`config.mk`:
```
export PLATFORM = ihp-sg13g2
export DESIGN_NAME = jtag_regs
export DESIGN_NICKNAME = d
export VERILOG_FILES = /design/src/rtl/jtag_regs.sv
export SDC_FILE = /design/constraint.sdc
export NUM_CORES = 1
export LEC_CHECK = 0
export BUFFER_PORTS_ARGS = -buffer_cell sg13g2_buf_4
export CAP_MARGIN = 0
export CORE_UTILIZATION = 47
export CTS_CLUSTER_SIZE = 7
export DETAILED_ROUTE_END_ITERATION = 8
export HOLD_SLACK_MARGIN = 0.1
export PLACE_DENSITY = 0.73
export SLEW_MARGIN = 10
export SYNTH_ARGS = -nofsm -noshare
export SYNTH_HDL_FRONTEND = slang
export SYNTH_SLANG_ARGS = --single-unit
```
`constraint.sdc`:
```
create_clock -name tck -period 1.5 [get_ports tck]
set_clock_uncertainty 0.2 [all_clocks]
set_input_delay 0.225 -clock tck [delete_from_list [all_inputs] [get_ports tck]]
set_output_delay 0.225 -clock tck [all_outputs]
set_load 0.03 [all_outputs]
```
`src/rtl/jtag_regs.sv`:
```
// JTAG TAP data/instruction registers (IR, BYPASS, IDCODE, USER) driven by an external TAP state code.
// Optional macro JTAG_REGS_TDO_NEGEDGE_EN registers tdo/tdo_oe on the falling edge of tck.
module jtag_regs #(
  parameter int          IR_W       = 4,
  parameter logic [31:0] IDCODE_VAL = 32'h1000_0A5B,
  parameter int          USER_W     = 32
) (
  input  logic              tck,
  input  logic              trst,
  input  logic              tdi,
  input  logic [3:0]        state_in,
  output logic              tdo,
  output logic              tdo_oe,
  output logic [IR_W-1:0]   ir_out,
  input  logic [USER_W-1:0] user_rdata,
  output logic [USER_W-1:0] user_wdata,
  output logic              user_wr
);

  typedef enum logic [3:0] {
    TEST_LOGIC_RESET = 4'd0,  RUN_TEST_IDLE = 4'd1,  SELECT_DR = 4'd2,  CAPTURE_DR = 4'd3,
    SHIFT_DR         = 4'd4,  EXIT1_DR      = 4'd5,  PAUSE_DR  = 4'd6,  EXIT2_DR   = 4'd7,
    UPDATE_DR        = 4'd8,  SELECT_IR     = 4'd9,  CAPTURE_IR = 4'd10, SHIFT_IR  = 4'd11,
    EXIT1_IR         = 4'd12, PAUSE_IR      = 4'd13, EXIT2_IR   = 4'd14, UPDATE_IR = 4'd15
  } tap_state_e;

  localparam logic [IR_W-1:0] INS_IDCODE = IR_W'(1);
  localparam logic [IR_W-1:0] INS_USER   = IR_W'(2);
  localparam logic [IR_W-1:0] IR_CAPTURE = IR_W'(2'b01);
  // IEEE 1149.1 requires the IDCODE LSB to be 1 regardless of the parameter
  localparam logic [31:0]     ID_CAP     = {IDCODE_VAL[31:1], 1'b1};

  tap_state_e         st;
  logic [IR_W-1:0]    ir, ir_sr;
  logic               bypass;
  logic [31:0]        id_sr;
  logic [USER_W-1:0]  usr_sr;
  logic               sel_id, sel_usr;
  logic               tdo_c, tdo_oe_c;

  assign st      = tap_state_e'(state_in);
  assign sel_id  = (ir == INS_IDCODE);
  assign sel_usr = (ir == INS_USER);
  assign ir_out  = ir;

  always_ff @(posedge tck or negedge trst) begin
    if (!trst) begin
      ir         <= INS_IDCODE;
      ir_sr      <= '0;
      bypass     <= 1'b0;
      id_sr      <= '0;
      usr_sr     <= '0;
      user_wdata <= '0;
      user_wr    <= 1'b0;
    end else begin
      user_wr <= 1'b0;
      case (st)
        TEST_LOGIC_RESET: ir <= INS_IDCODE;
        CAPTURE_IR:       ir_sr <= IR_CAPTURE;
        SHIFT_IR:         ir_sr <= {tdi, ir_sr[IR_W-1:1]};
        UPDATE_IR:        ir <= ir_sr;
        CAPTURE_DR: begin
          if (sel_id)       id_sr  <= ID_CAP;
          else if (sel_usr) usr_sr <= user_rdata;
          else              bypass <= 1'b0;
        end
        SHIFT_DR: begin
          if (sel_id)       id_sr  <= {tdi, id_sr[31:1]};
          else if (sel_usr) usr_sr <= {tdi, usr_sr[USER_W-1:1]};
          else              bypass <= tdi;
        end
        UPDATE_DR: begin
          if (sel_usr) begin
            user_wdata <= usr_sr;
            user_wr    <= 1'b1;
          end
        end
        default: ;
      endcase
    end
  end

  always_comb begin
    tdo_c = 1'b0;
    case (st)
      SHIFT_IR: tdo_c = ir_sr[0];
      SHIFT_DR: tdo_c = sel_id ? id_sr[0] : (sel_usr ? usr_sr[0] : bypass);
      default:  tdo_c = 1'b0;
    endcase
  end

  assign tdo_oe_c = (st == SHIFT_DR) || (st == SHIFT_IR);

`ifdef JTAG_REGS_TDO_NEGEDGE_EN
  always_ff @(negedge tck or negedge trst) begin
    if (!trst) begin
      tdo    <= 1'b0;
      tdo_oe <= 1'b0;
    end else begin
      tdo    <= tdo_c;
      tdo_oe <= tdo_oe_c;
    end
  end
`else
  assign tdo    = tdo_c;
  assign tdo_oe = tdo_oe_c;
`endif

endmodule

```
==> results of run 1 <==
[metal layers]
layer   global-route usage [%]  part of all wire (%)  routed length (µm)  vias to the layer above
Metal3                    11.5                    42                6410                       39
Metal4                   0.161                   1.5                 232                        0
Metal5                       0                     0                   0                        -
Metal2                    19.9                    56                8470                     1475
Metal1                       -                     -                   -                     1785
[cell usage after synthesis]
cell type / count / area (µm²)
sg13g2_dfrbpq_1: 106 / 5190
sg13g2_mux2_1: 96 / 1740
sg13g2_inv_1: 34 / 185
sg13g2_nand2_1: 34 / 247
sg13g2_o21ai_1: 33 / 299
sg13g2_nor2_1: 12 / 87.1
sg13g2_buf_1: 11 / 79.8
sg13g2_a22oi_1: 10 / 108
sg13g2_a21oi_1: 6 / 54.4
sg13g2_nor3_1: 6 / 54.4
sg13g2_buf_2: 4 / 36.3
sg13g2_buf_8: 3 / 70.8
sg13g2_nand3_1: 3 / 27.2
sg13g2_a21o_1: 2 / 25.4
sg13g2_and2_1: 2 / 18.1
sg13g2_nor2b_1: 2 / 18.1
sg13g2_and4_1: 1 / 14.5
sg13g2_nand3b_1: 1 / 12.7
sg13g2_nand4_1: 1 / 10.9
sg13g2_nor2_2: 1 / 10.9
sg13g2_nor4_2: 1 / 21.8
sg13g2_or2_1: 1 / 9.07
sg13g2_or3_1: 1 / 12.7
sg13g2_or4_1: 1 / 14.5
[power by group]
group | switching, mW | total [mW] | internal [mW]
sequential | 0.117 | 4.41 | 4.29
clock | 0.681 | 1.57 | 0.885
combinational | 0.279 | 0.738 | 0.459
[state kept, by name (all words and copies together), names as in the netlist]
name / flops
id_sr: 32
bypass: 1
ir_sr: 4
user_wr: 1
user_wdata: 32
ir_out: 4
usr_sr: 32
[final cells by class]
type	count	area, µm²
clock buffers	26	457
clock inverters	6	32.7
fillers	708	5570
inverters	34	185
multi-input cells	214	2810
flip-flops and latches	106	5200
repair buffers	205	2830
[cells by family (layout without fill, tap and decap cells)]
| kind of cell | count (synthesis) | count (layout) |
|---|---|---|
| simple gates | 67 | 67 |
| buf+inv | 52 | 271 |
| mux | 96 | 96 |
| flops | 106 | 106 |
| compound gates | 51 | 51 |
[per-stage QoR]
stage	std cells	setup TNS, ns
after floorplan	372	-0.111
after global routing	591	-0.0869
after CTS	589	0
after detailed placement	493	0
after global placement	493	0
final	591	-0.00951
[critical path, delay by kind of cell, from the launching register on]
| family | cells | cell delay (ns) |
|---|---|---|
| buffers and inverters | 3 | 0.30 |
| AOI/OAI and AO/OA | 3 | 0.24 |
| DFF | 1 | 0.19 |
[what timing repair did]
action,CTS,global route
hold endpoints to repair,74,0
pin swaps,3,6
setup endpoints to repair,1,38
setup buffers,5,2
hold buffers,60,0
resized for setup,8,5
[final timing paths]
path	cells after the start	slack (ns)	start	end
min in group asynchronous	2	0.28	trst	user_wdata[5]
worst max-delay path	6	-0.01	ir_out[1]	tdo
max in group asynchronous	4	0.36	trst	user_wdata[28]
worst min register to register	2	0.1	id_sr[26]	id_sr[26]
worst max register to register	7	0.11	ir_out[2]	user_wdata[17]
worst min-delay path	2	0.1	id_sr[26]	id_sr[26]
==> metrics, run 1 <==
number of setup violations in the final report=1; row count=34; number of input and output port buffers inserted=between 70 and 80; number of hold-slack violations in the final timing report=0; violated checks=max-fanout violations, negative setup slack; die span in y=between 150 and 200 µm; final worst-path cycle share=101%; XOR/XNOR share of the synthesized area=0%; pin count of the biggest net entering global routing=17; clk buf depth=2; clock transition time at the flip-flop clock pins of the worst setup and hold paths=roughly 0.040 ns; leading cell types in the layout, fill and taps excluded=sg13g2_dfrbpq_1 (102), sg13g2_mux2_1 (96), sg13g2_buf_4 (86); DR iter-0 viols=136; number of pins with negative max-slew slack in the final report=0; post-synthesis instance area=around 8400 µm²; global-route total usage across every layer=~7.6%; Crit Path Class=register to primary output; area after detailed placement=9930 µm²; deepest level of the CTS H-tree=4; TritonCTS Buffers=17; top fanout value on the critical path=5; total wire length=~15 mm; Synth Net Count=between 400 and 500; pre-CTS WS=roughly 0.055 ns; WL per Instance=between 20 and 30 µm; Slew Limit Headroom=between 80% and 90%; count of yosys warnings during synthesis=1; starting density of the core=roughly half; critical path's slowest cell=sg13g2_dfrbpq_2; first-pass GRT wire length=between 20 and 25 mm; nets=between 600 and 700; number of max-fanout violations in the final report=1; max-capacitance violation count=0; die boundary width=approximately 170 µm; most repeated library cell on the critical path=sg13g2_a21oi_2; initial antenna violation count=0; layout cell share with drive strength beyond 1=22.3%; hold crit path type=register to register; layout overhead on the synthesized area=37.9%; RePlAce Congestion=0.524; worst hold slack=between 0.09 and 0.1 ns; slowest stage delay, CP=~0.19 ns; commonest non-fill, non-tap cell in the layout=sg13g2_dfrbpq_1; cell breakdown of the critical path=buf_8 > buf_1 > a21oi_2 > a21oi_2 > o21ai_1 > buf_4; type of destination of the critical path=primary output; Synth Register Bits=106; multiplexer fraction of the synthesized cell area=a little over a fifth; minimum period implied by the final worst setup slack=around 1.5 ns; Worst-Skew Late Latency=roughly 0.34 ns; I/O Pins=between 70 and 80; pwr/cell area=between 500 and 600 nW/µm²; post-route cell area=between 10000 and 15000 µm²; post-synthesis share of cell area spent on and, or, nand and nor gates=under 10%; Unique masters post-synth=24; setup repair after global routing missed its margin=yes; fmax=roughly 660 MHz; CTS tree=built; vias in the first global route=approximately 3800; vias per inst=roughly 5.6; number of instances in the synthesized netlist=around 370; Mean Syn Cell Area=roughly 22 µm²; clock tree root buffer cell=sg13g2_buf_4; gr ovfl total=0; total vias in the final route=roughly 3300; DRC violations left=0; data arrival time of the critical path=approximately 1.1 ns; transition time of the tightest slew-check pin=around 0.26 ns; iteration count of the initial detailed-routing pass=4; Util after Layout=roughly two thirds; post-layout total power=6.71 mW; full die area=approximately 28000 µm²; Compound-Gate Fraction of Synth Area=5.84%; run status=complete, but fails checks; dominant combinational cell family by area after synthesis=multiplexers; total inserted antenna cells=0; placeable core region=between 15000 and 20000 µm²; required time of the worst setup path=~1.1 ns; fraction of the yosys area taken by sequential cells=approximately 62%; well tap count=0; Pleak=between 400 and 500 nW; # clock sinks=roughly 110; peak supply drop=approximately 6.7 mV; setup ws final=-0.00951 ns; crit start category=register; Post-DP HPWL=roughly 11 mm; count of nets left with antenna violations after detail routing=0
No activity file was read; power rests on OpenSTA's default activity.
==> run 2: changes to the inputs <==
- RECOVER_POWER: default -> 25
==> run 2 against run 1 <==
Compared with the run above: the flow still finishes with violations (max-fanout violations, negative setup slack); non-clock buffer count stayed put; clock power hardly changed; critical path depth stayed put; global-route usage stayed put; power hardly changed; routed wire length hardly changed; count of clock-buffer cells in the layout stayed put; final cell count stayed put; critical path type unchanged.
==> metrics, run 2 (synthesis gave the netlist of run 1 again) <==
run status=complete, but fails checks; violated checks=max-fanout violations, negative setup slack; iteration count of the initial detailed-routing pass=4 (unchanged); crit start category=register; cell breakdown of the critical path=buf_8 > buf_1 > a21oi_2 > a21oi_2 > o21ai_1 > buf_4; starting density of the core=48.9% (unchanged); most repeated library cell on the critical path=sg13g2_a21oi_2; CP bufs+invs=3 (unchanged); clock tree root buffer cell=sg13g2_buf_4; nets=617 (unchanged); slowest stage delay, CP=0.19 ns (about the same); I/O Pins=78 (unchanged); transition time of the tightest slew-check pin=0.256 ns (+0.000159 ns); number of input and output port buffers inserted=77 (unchanged); critical path's top delay family=buffers and inverters; minimum period implied by the final worst setup slack=1.51 ns (-0.000334 ns); top fanout value on the critical path=5 (unchanged); type of destination of the critical path=primary output; worst setup path start=ir_out[1]; WL per Instance=25.6 µm (about the same); total inserted antenna cells=0 (unchanged); clock transition time at the flip-flop clock pins of the worst setup and hold paths=0.04 ns (about the same); pin count of the biggest net entering global routing=17 (unchanged); number of setup violations in the final report=1 (unchanged); count of nets left with antenna violations after detail routing=0 (unchanged); # clock sinks=106 (unchanged); TritonCTS Buffers=17 (unchanged); hold crit path type=register to register; required time of the worst setup path=1.07 ns (about the same); full die area=28300 µm² (unchanged); DRC violations left=0 (unchanged); first-pass GRT wire length=24.8 mm (unchanged); setup ws final=-0.00917 ns (+0.000334 ns); critical path's slowest cell=sg13g2_dfrbpq_2; die boundary width=168 µm (unchanged); HP Start=id_sr[26]; commonest non-fill, non-tap cell in the layout=sg13g2_dfrbpq_1; gr ovfl total=0 (unchanged); row count=34 (unchanged); reg-to-reg critical path startpoint=ir_out[2]; clk buf depth=2 (unchanged); Slew Limit Headroom=89.8% (about the same); total vias in the final route=3302 (+0.091%); leading cell types in the layout, fill and taps excluded=sg13g2_dfrbpq_1 (102), sg13g2_mux2_1 (96), sg13g2_buf_4 (82); well tap count=0 (unchanged); setup repair after global routing missed its margin=yes; vias in the first global route=3794 (unchanged); vias per inst=5.59 (about the same); layout cell share with drive strength beyond 1=21.5% (-0.85 points); max-capacitance violation count=0 (unchanged); biggest regs=id_sr: 32 flops, user_wdata: 32 flops, usr_sr: 32 flops; RePlAce Congestion=0.524 (unchanged); number of pins with negative max-slew slack in the final report=0 (unchanged); pwr/cell area=584 nW/µm² (+0.20%); final worst-path cycle share=101% (about the same); DR iter-0 viols=129 (-5.1%); area after detailed placement=9930 µm² (unchanged); number of hold-slack violations in the final timing report=0 (unchanged); Worst-Skew Late Latency=0.34 ns (about the same); fmax=663 MHz (about the same); layout overhead on the synthesized area=37.5%; Pleak=465 nW (+0.13%); deepest level of the CTS H-tree=4 (unchanged); Crit Path Class=register to primary output; Post-DP HPWL=10.8 mm (unchanged); data arrival time of the critical path=1.08 ns (about the same); total wire length=15.1 mm (about the same); CTS tree=built; initial antenna violation count=0 (unchanged); pre-CTS WS=0.0548 ns (unchanged); placeable core region=17100 µm² (unchanged); peak supply drop=6.73 mV (about the same); post-route cell area=11500 µm² (-0.27%); global-route total usage across every layer=7.64% (unchanged); number of max-fanout violations in the final report=1 (unchanged); die span in y=168 µm (unchanged)
[run 2: cell count changes in the layout (fill, tap and decap cells not counted)]
cell          before  now
sg13g2_buf_2       9    8
sg13g2_buf_4      86   82
sg13g2_buf_1      50   55
[run 2: timing repair]
item                                   in CTS  in global routing
setup buffers                               5                  2
gates cloned                                0                  0
pin swaps                                   3                  6
endpoints found under the hold margin      74                  0
hold buffers                               60                  0
gates resized for setup                     8                  5
setup endpoints to repair                   1                 38
[run 2: where the power goes]
| part | internal (mW) | switching [mW] |
|---|---|---|
| logic | 0.455 | 0.279 |
| clock network | 0.885 | 0.681 |
| registers | 4.29 | 0.117 |
[run 2: path summary, 6_finish.rpt]
kind	depth (start not counted)	end	slack (ns)
hold / removal	2	id_sr[26]	0.1
hold reg to reg	2	id_sr[26]	0.1
min in group asynchronous	2	user_wdata[5]	0.39
setup reg to reg	7	user_wdata[17]	0.11
max in group asynchronous	4	id_sr[21]	0.18
setup / recovery	6	tdo	-0.009
[run 2: cell type report]
cell class / count / area (µm²)
clock inverter: 6 / 32.7
clock buffer: 26 / 457
sequential: 106 / 5200
multi-input combinational: 214 / 2810
fill: 713 / 5600
inverter: 34 / 185
timing repair buffer: 205 / 2800
[run 2: worst reg2reg max path, stage by stage (launching register included)]
cell             delay [ns]
sg13g2_dfrbpq_2        0.22
sg13g2_nor2_2          0.09
sg13g2_nand3_1         0.10
sg13g2_buf_4           0.10
sg13g2_nor4_2          0.13
sg13g2_buf_8           0.13
sg13g2_buf_4           0.14
sg13g2_mux2_1          0.17
[run 2: metrics by stage]
step	instances	hold WS, ns	power (mW)	utilization [%]	setup TNS [ns]
after floorplan	372	0.0625	4.70	-	-0.111
after global placement	493	0.0671	4.92	58.1	0
after detailed placement	493	0.0730	4.94	58.1	0
after CTS	589	0.100	6.73	67.2	0
after global routing	591	0.116	6.95	67.2	-0.199
final	591	0.0959	6.71	67.2	-0.00917
[run 2: per-layer routing]
layer / share of wire (%) / wire length, µm / GRT usage [%] / vias to the layer above
Metal1: - / - / - / 1786
Metal4: 1.5 / 230 / 0.161 / 0
Metal2: 56 / 8470 / 19.9 / 1477
Metal5: 0 / 0 / 0 / -
Metal3: 42 / 6410 / 11.5 / 39
